**src/rtl/action_cfg_loader_pkg.sv**
```systemverilog
// ============================================================================
// Module      : action_cfg_loader_pkg
// Description : Shared widths, frame layout constants and types for the
//               action configuration loader.
// Revision    : 1.0 - initial release
// ============================================================================
`default_nettype none

package action_cfg_loader_pkg;

  // Bus widths and table depth (MAX_OP_NUM must be a power of two)
  localparam int unsigned MAX_OP_NUM = 8;
  localparam int unsigned BYTE_W     = 8;
  localparam int unsigned ADDR_W     = 8;
  localparam int unsigned QUAD_W     = 64;

  // Frame layout: hit addr, miss addr, op count, then 8 bytes per op
  localparam int unsigned HDR_BYTES  = 3;
  localparam int unsigned OP_BYTES   = 8;

  localparam logic TRUE  = 1'b1;
  localparam logic FALSE = 1'b0;

  // Derived widths
  localparam int unsigned CNT_W     = $clog2(MAX_OP_NUM + 1);
  localparam int unsigned OPIDX_W   = $clog2(MAX_OP_NUM);
  localparam int unsigned OPB_SHIFT = $clog2(OP_BYTES);
  localparam int unsigned BCNT_W    = OPIDX_W + OPB_SHIFT;
  localparam int unsigned TOT_W     = BCNT_W + 1;

  typedef logic [BYTE_W-1:0] byte_t;
  typedef logic [ADDR_W-1:0] addr_t;
  typedef logic [QUAD_W-1:0] quad_t;

  // Index of the last op byte of a frame carrying n ops (n >= 1)
  function automatic logic [TOT_W-1:0] last_op_byte(input logic [CNT_W-1:0] n);
    logic [TOT_W-1:0] total;
    total = TOT_W'(n) << OPB_SHIFT;
    return total - TOT_W'(1);
  endfunction

endpackage

`default_nettype wire

```
**src/rtl/action_cfg_loader.sv**
```systemverilog
// ============================================================================
// Module      : action_cfg_loader
// Description : Receives a byte-serial action configuration frame, validates
//               it, stages the op table and commits it to the executor with
//               a one-cycle start strobe once the executor is free.
// Revision    : 1.0 - initial release
// ============================================================================
`default_nettype none

module action_cfg_loader
  import action_cfg_loader_pkg::*;
#(
  parameter int unsigned TIMEOUT_CYCLES = 1024
) (
  input  logic                             clk,
  input  logic                             rst,
  input  logic                             cfg_valid_i,
  input  logic [BYTE_W-1:0]                cfg_data_i,
  input  logic                             cfg_last_i,
  output logic                             cfg_ready_o,
  input  logic                             exec_busy_i,
  output logic                             mod_start_o,
  output logic [ADDR_W-1:0]                mod_hit_action_addr_o,
  output logic [ADDR_W-1:0]                mod_miss_action_addr_o,
  output logic [MAX_OP_NUM-1:0][QUAD_W-1:0] mod_ops_o,
  output logic                             err_o,
  output logic [15:0]                      commit_cnt_o
);

  localparam int unsigned TMO_W = $clog2(TIMEOUT_CYCLES + 1);

  // HIT/MISS/CNT name the field most recently received; CNT expects the
  // first op byte, OPS the remaining ones.
  typedef enum logic [2:0] {
    S_IDLE      = 3'd0,
    S_HIT       = 3'd1,
    S_MISS      = 3'd2,
    S_CNT       = 3'd3,
    S_OPS       = 3'd4,
    S_WAIT_EXEC = 3'd5,
    S_COMMIT    = 3'd6,
    S_DRAIN     = 3'd7
  } state_e;

  state_e                           state_q, state_d;
  logic                             err_q, err_d;
  logic                             start_q, start_d;
  addr_t                            hit_q, hit_d;
  addr_t                            miss_q, miss_d;
  addr_t                            mhit_q, mhit_d;
  addr_t                            mmiss_q, mmiss_d;
  logic [CNT_W-1:0]                 n_q, n_d;
  logic [BCNT_W-1:0]                bcnt_q, bcnt_d;
  logic [TMO_W-1:0]                 tmo_q, tmo_d;
  logic [MAX_OP_NUM-1:0][QUAD_W-1:0] stage_q, stage_d;
  logic [MAX_OP_NUM-1:0][QUAD_W-1:0] ops_q, ops_d;
  logic [15:0]                      cc_q, cc_d;

  logic                             xfer;
  logic                             in_frame;
  logic                             timeout;
  logic                             final_op_byte;
  logic                             reject;
  logic [OPIDX_W-1:0]               op_idx;

  assign xfer          = cfg_valid_i & cfg_ready_o;
  assign in_frame      = (state_q == S_HIT) || (state_q == S_MISS) ||
                         (state_q == S_CNT) || (state_q == S_OPS);
  assign timeout       = in_frame && !xfer &&
                         (tmo_q == TMO_W'(TIMEOUT_CYCLES - 1));
  assign final_op_byte = ({1'b0, bcnt_q} == last_op_byte(n_q));
  assign op_idx        = bcnt_q[BCNT_W-1:OPB_SHIFT];

  assign mod_start_o            = start_q;
  assign err_o                  = err_q;
  assign mod_hit_action_addr_o  = mhit_q;
  assign mod_miss_action_addr_o = mmiss_q;
  assign mod_ops_o              = ops_q;
  assign commit_cnt_o           = cc_q;

  // State register
  always_ff @(posedge clk) begin
    if (rst) begin
      state_q <= S_IDLE;
    end else begin
      state_q <= state_d;
    end
  end

  // Next state, frame validation and the single error/commit decision
  always_comb begin
    state_d = state_q;
    err_d   = FALSE;
    start_d = FALSE;
    reject  = FALSE;
    case (state_q)
      S_IDLE: begin
        if (xfer) begin
          if ((cfg_data_i >= BYTE_W'(MAX_OP_NUM)) || cfg_last_i) reject = TRUE;
          else state_d = S_HIT;
        end
      end
      S_HIT: begin
        if (xfer) begin
          if ((cfg_data_i >= BYTE_W'(MAX_OP_NUM)) || cfg_last_i) reject = TRUE;
          else state_d = S_MISS;
        end
      end
      S_MISS: begin
        if (xfer) begin
          if (cfg_data_i > BYTE_W'(MAX_OP_NUM)) begin
            reject = TRUE;
          end else if (cfg_data_i == '0) begin
            // Empty op list: the count byte is the final byte
            if (cfg_last_i) state_d = S_WAIT_EXEC;
            else reject = TRUE;
          end else if (cfg_last_i) begin
            reject = TRUE;
          end else begin
            state_d = S_CNT;
          end
        end
      end
      S_CNT, S_OPS: begin
        if (xfer) begin
          if (final_op_byte != cfg_last_i) reject = TRUE;
          else if (final_op_byte) state_d = S_WAIT_EXEC;
          else state_d = S_OPS;
        end
      end
      S_WAIT_EXEC: begin
        if (!exec_busy_i) begin
          state_d = S_COMMIT;
          start_d = TRUE;
        end
      end
      S_COMMIT: state_d = S_IDLE;
      S_DRAIN: begin
        if (xfer && cfg_last_i) state_d = S_IDLE;
      end
      default: state_d = S_IDLE;
    endcase
    // Reject and timeout are exclusive (timeout needs an idle cycle), so
    // at most one err pulse is raised per frame.
    if (reject) begin
      err_d   = TRUE;
      state_d = cfg_last_i ? S_IDLE : S_DRAIN;
    end else if (timeout) begin
      err_d   = TRUE;
      state_d = S_IDLE;
    end
  end

  // Handshake output: accept bytes while receiving or draining, never in reset
  always_comb begin
    cfg_ready_o = FALSE;
    if (!rst) begin
      case (state_q)
        S_IDLE, S_HIT, S_MISS, S_CNT, S_OPS, S_DRAIN: cfg_ready_o = TRUE;
        default:                                      cfg_ready_o = FALSE;
      endcase
    end
  end

  // Staging assembly, idle-gap counter and commit copy
  always_comb begin
    hit_d   = hit_q;
    miss_d  = miss_q;
    n_d     = n_q;
    bcnt_d  = bcnt_q;
    stage_d = stage_q;
    mhit_d  = mhit_q;
    mmiss_d = mmiss_q;
    ops_d   = ops_q;
    cc_d    = cc_q;
    tmo_d   = '0;
    if (in_frame && !xfer && !timeout) tmo_d = tmo_q + TMO_W'(1);
    if (xfer) begin
      case (state_q)
        S_IDLE: begin
          hit_d   = ADDR_W'(cfg_data_i);
          stage_d = '0;
        end
        S_HIT: miss_d = ADDR_W'(cfg_data_i);
        S_MISS: begin
          n_d    = CNT_W'(cfg_data_i);
          bcnt_d = '0;
        end
        S_CNT, S_OPS: begin
          // Big-endian: earlier bytes shift toward the top of the quad
          stage_d[op_idx] = {stage_q[op_idx][QUAD_W-BYTE_W-1:0], cfg_data_i};
          bcnt_d          = bcnt_q + BCNT_W'(1);
        end
        default: ;
      endcase
    end
    if (start_d) begin
      mhit_d  = hit_q;
      mmiss_d = miss_q;
      for (int i = 0; i < MAX_OP_NUM; i++) begin
        ops_d[i] = (CNT_W'(i) < n_q) ? stage_q[i] : '0;
      end
      cc_d = cc_q + 16'd1;
    end
  end

  // Datapath and registered output flops
  always_ff @(posedge clk) begin
    if (rst) begin
      err_q   <= FALSE;
      start_q <= FALSE;
      hit_q   <= '0;
      miss_q  <= '0;
      n_q     <= '0;
      bcnt_q  <= '0;
      tmo_q   <= '0;
      stage_q <= '0;
      mhit_q  <= '0;
      mmiss_q <= '0;
      ops_q   <= '0;
      cc_q    <= '0;
    end else begin
      err_q   <= err_d;
      start_q <= start_d;
      hit_q   <= hit_d;
      miss_q  <= miss_d;
      n_q     <= n_d;
      bcnt_q  <= bcnt_d;
      tmo_q   <= tmo_d;
      stage_q <= stage_d;
      mhit_q  <= mhit_d;
      mmiss_q <= mmiss_d;
      ops_q   <= ops_d;
      cc_q    <= cc_d;
    end
  end

endmodule

`default_nettype wire

```
**config.mk**
```make
export PLATFORM = asap7
export DESIGN_NAME = action_cfg_loader
export DESIGN_NICKNAME = d
export VERILOG_FILES = /design/src/rtl/action_cfg_loader_pkg.sv /design/src/rtl/action_cfg_loader.sv
export SDC_FILE = /design/constraint.sdc
export NUM_CORES = 2
export LEC_CHECK = 0
export BUFFER_PORTS_ARGS = -buffer_cell BUFx3_ASAP7_75t_R
export CAP_MARGIN = 0
export CORE_MARGIN = 2
export CORE_UTILIZATION = 50
export CORNER = TC
export CTS_BUF_LIST = BUFx4_ASAP7_75t_R BUFx8_ASAP7_75t_R
export DETAILED_ROUTE_END_ITERATION = 6
export PLACE_DENSITY = 0.72
export SYNTH_ARGS = -nofsm -noshare
export SYNTH_HDL_FRONTEND = slang
export SYNTH_SLANG_ARGS = --single-unit
```
**constraint.sdc**
```tcl
# times in ps, capacitances in fF
create_clock -name clk -period 702 [get_ports clk]
set_input_delay 140.4 -clock clk [delete_from_list [all_inputs] [get_ports clk]]
set_output_delay 140.4 -clock clk [all_outputs]
set_load 1 [all_outputs]
```
==> metrics.md <==
| Metric | Value |
|---|---|
| Status | `finished, violations left` |
| Failing checks | `max-slew violations` |
| Ys flop type | `DFFHQNx1` |
| Area grow syn2layout | `11.47%` |
| Share of post-route cells with drive strength above 1 | `0.3205` |
| Syn_nets | `about 4500` |
| Sw frac | `0.2295` |
| Synth Area per Inst | `0.1397 µm²` |
| Worst reg2reg setup slack | `117 ps` |
| Synthesized cell area | `roughly 630 µm²` |
| Max clock buf depth | `3` |
| Critical-path maximum fanout | `56` |
| Max-cap violations | `0` |
| Via count | `about 42000` |
| Fin. Hold Viols | `0` |
| Total grt overflow | `0` |
| Most frequent cells in the layout | `DFFHQNx1 (1098), BUFx3 (583), INVx1 (561)` |
| Most common cell after layout, fill and taps aside | `DFFHQNx1` |
| Maximum clock frequency | `1710 MHz` |
| Hold-critical path depth | `1` |
| Clk_skew | `around 8.4 ps` |
| Worst-path clk slew | `between 15 and 20 ps` |
| # setup viols final | `0` |
| M4 usage | `0.04320` |
| PnR worst setup slack | `117.0 ps` |
| Netlist cell types | `33` |
| Max H-tree Level | `4` |
| Pin count of the biggest net entering global routing | `roughly 150` |
| Clk sink count | `approximately 1100` |
| Int Power | `roughly 0.0028 W` |
| Synthesized flop and latch total | `about 1100` |
| Min Clock Period, post-route | `585.0 ps` |
| All-Layer GR Usage | `0.1120` |
| Clk pwr share | `0.432` |
| Cells after Synth | `4531` |
| Average routed wire per standard cell | `2.850 µm` |
| Async SR Flop Fraction | `0` |
| First-pass GRT wire length | `roughly 22000 µm` |
| Pleak | `~710 nW` |
| M2 usage in global routing | `0.2649` |
| Slew Limit Fails | `17` |
| GPL Wtd Cong | `~0.57` |
| Switching pwr | `0.0008313 W` |
| Starting density of the core | `0.5044` |
| ANT cells | `0` |
| Share of power burned in registers | `0.516` |
| Routed WL | `around 15000 µm` |
| Setup bufs post-CTS | `0` |
| CP Data Arrival Time | `approximately 670 ps` |
| Total core area | `roughly 0.0013 mm²` |
| CTS resizes | `0` |
| WP data required | `about 800 ps` |
| I/O Buffers | `559` |
| Dpl ws | `108.9 ps` |
| TritonCTS clock tree | `done` |
| Die ar. | `between 0.0015 and 0.002 mm²` |
| Reg2reg path depth | `8` |
| Slew headroom | `-0.05753` |
| # DRC | `0` |
| Drt first-iter violations | `approximately 1000` |
| Setup TNS | `0 ps` |
| Vert. Die Dim | `39.58 µm` |
| Crit Path Class | `flop to flop` |
| Critical Path End Type | `flop` |
| Drt pass-1 iters | `4` |
| Worst slew pin tran | `338.4 ps` |
| Power per cell area | `roughly 5100 mW/mm²` |
| Number of global-route vias before repair | `roughly 37000` |
| Root Buffer | `BUFx8` |
| Post-detailed-route count of antenna-violating nets | `0` |
| Clock buffer count from CTS | `~130` |
| GRT busiest layer | `M2` |
| Fin crit share | `0.8333` |
| Worst hold path class | `flop to flop` |
| Syn. warnings | `1` |
| Nets@finish | `around 4900` |
| Rows | `approximately 130` |
| Hold_ws | `around 45 ps` |
| M3 Usage GRT | `0.2137` |
| Peak VDD IR | `about 1800 µV` |
| Cts hold-fix bufs | `0` |
| RSZ-0062 raised after global routing | `false` |
| DP HPWL | `around 10000 µm` |
| CP Launch Type | `flop` |
| Register area share after synthesis | `0.5059` |
| Die Wd | `about 40 µm` |
| Logic pwr share | `0.052` |
| DR vias/cell | `between 7 and 8` |
| IO Pins | `560` |
| Later-pin clock latency in the skew report | `~110 ps` |
[power by group through the flow]
stage | Sequential (W) | Clock, W | Combinational, W
6_report | 0.00187 | 0.00157 | 0.000187
4_1_cts | 0.00187 | 0.00157 | 0.000187
3_3_place_gp | 0.00193 | 0 | 0.000187
2_1_floorplan | 0.00193 | 0 | 0.000177
5_1_grt | 0.00187 | 0.00164 | 0.000195
3_5_place_dp | 0.00193 | 0 | 0.000187
[kinds of logic (layout without fill, tap and decap cells)]
group	Yosys count	count (layout)	share of synthesized area
flops	1098	1098	0.5059
buf+inv	941	1405	0.08295
simple gates	1332	1332	0.1850
xor+xnor	12	12	0.003064
compound gates	1148	1148	0.2231
[per-layer routing]
metal  vias up  part of all wire  wire (µm)
M7           -                 0          0
M6           0                 0          0
M5           0             0.035        532
M4         503              0.11       1595
M3        2371              0.46       7027
M2       23160              0.40       6014
M1       15820                 -          -
[stage by stage]
stage	cells	util	area, µm²	total power [W]
6_report	5323	0.5622	705.5	0.003622
5_1_grt	5323	0.5622	705.5	0.003698
4_1_cts	5323	0.5622	705.5	0.003632
3_5_place_dp	5093	0.5343	670.5	0.002117
3_3_place_gp	5092	0.5342	670.3	0.002116
2_1_floorplan	4531	-	632.9	0.002104
[worst max-delay path: stages, from the launching register on]
cell and delay [ps]:
DFFHQNx1 97, INVx1 41, OR3x1 88, AO21x1 56, AND2x2 62, AO21x2 95
OR3x1 56, OA21x2 20, NOR2x1 12
[final timing paths]
kind,to,startpoint
worst min-delay path,mod_ops_o[253]$_SDFFE_PP0P_,stage_q[253]$_SDFFE_PP0P_
worst min register to register,mod_ops_o[253]$_SDFFE_PP0P_,stage_q[253]$_SDFFE_PP0P_
worst max-delay path,stage_q[142]$_SDFFE_PP0P_,state_q[2]$_SDFFE_PP0P_
worst max register to register,stage_q[142]$_SDFFE_PP0P_,state_q[2]$_SDFFE_PP0P_
[cell usage after synthesis (all sizes together), types with 34 or more instances]
master | count | area, µm²
NAND2 | 63 | 5.511
INV | 563 | 24.64
NOR2 | 521 | 45.58
OAI22 | 512 | 74.65
DFFHQN | 1098 | 320.2
AND3 | 89 | 7.786
AO21 | 34 | 2.974
OA211 | 43 | 5.016
OA21 | 514 | 52.46
OR3 | 480 | 41.99
AND2 | 143 | 12.51
BUF | 378 | 27.86
[cell type report]
class | count | area [µm²]
fillers | 6380 | 549.3
clock buffers | 206 | 32.69
repair buffers | 612 | 55.49
clock inverters | 24 | 2.377
flip-flops and latches | 1098 | 320.2
inverters | 563 | 24.68
well taps | 328 | 9.564
multi-input cells | 2492 | 260.5
[state kept, by name, indices dropped and copies added (netlist names)]
name and cells:
bcnt_q 6, commit_cnt_o 16, err_o 1, hit_q 8, miss_q 8, mod_hit_action_addr_o 8, mod_miss_action_addr_o 8, mod_ops_o 512
mod_start_o 1, n_q 4, stage_q 512, state_q 3, tmo_q 11
(Power assumes the default switching activity.)
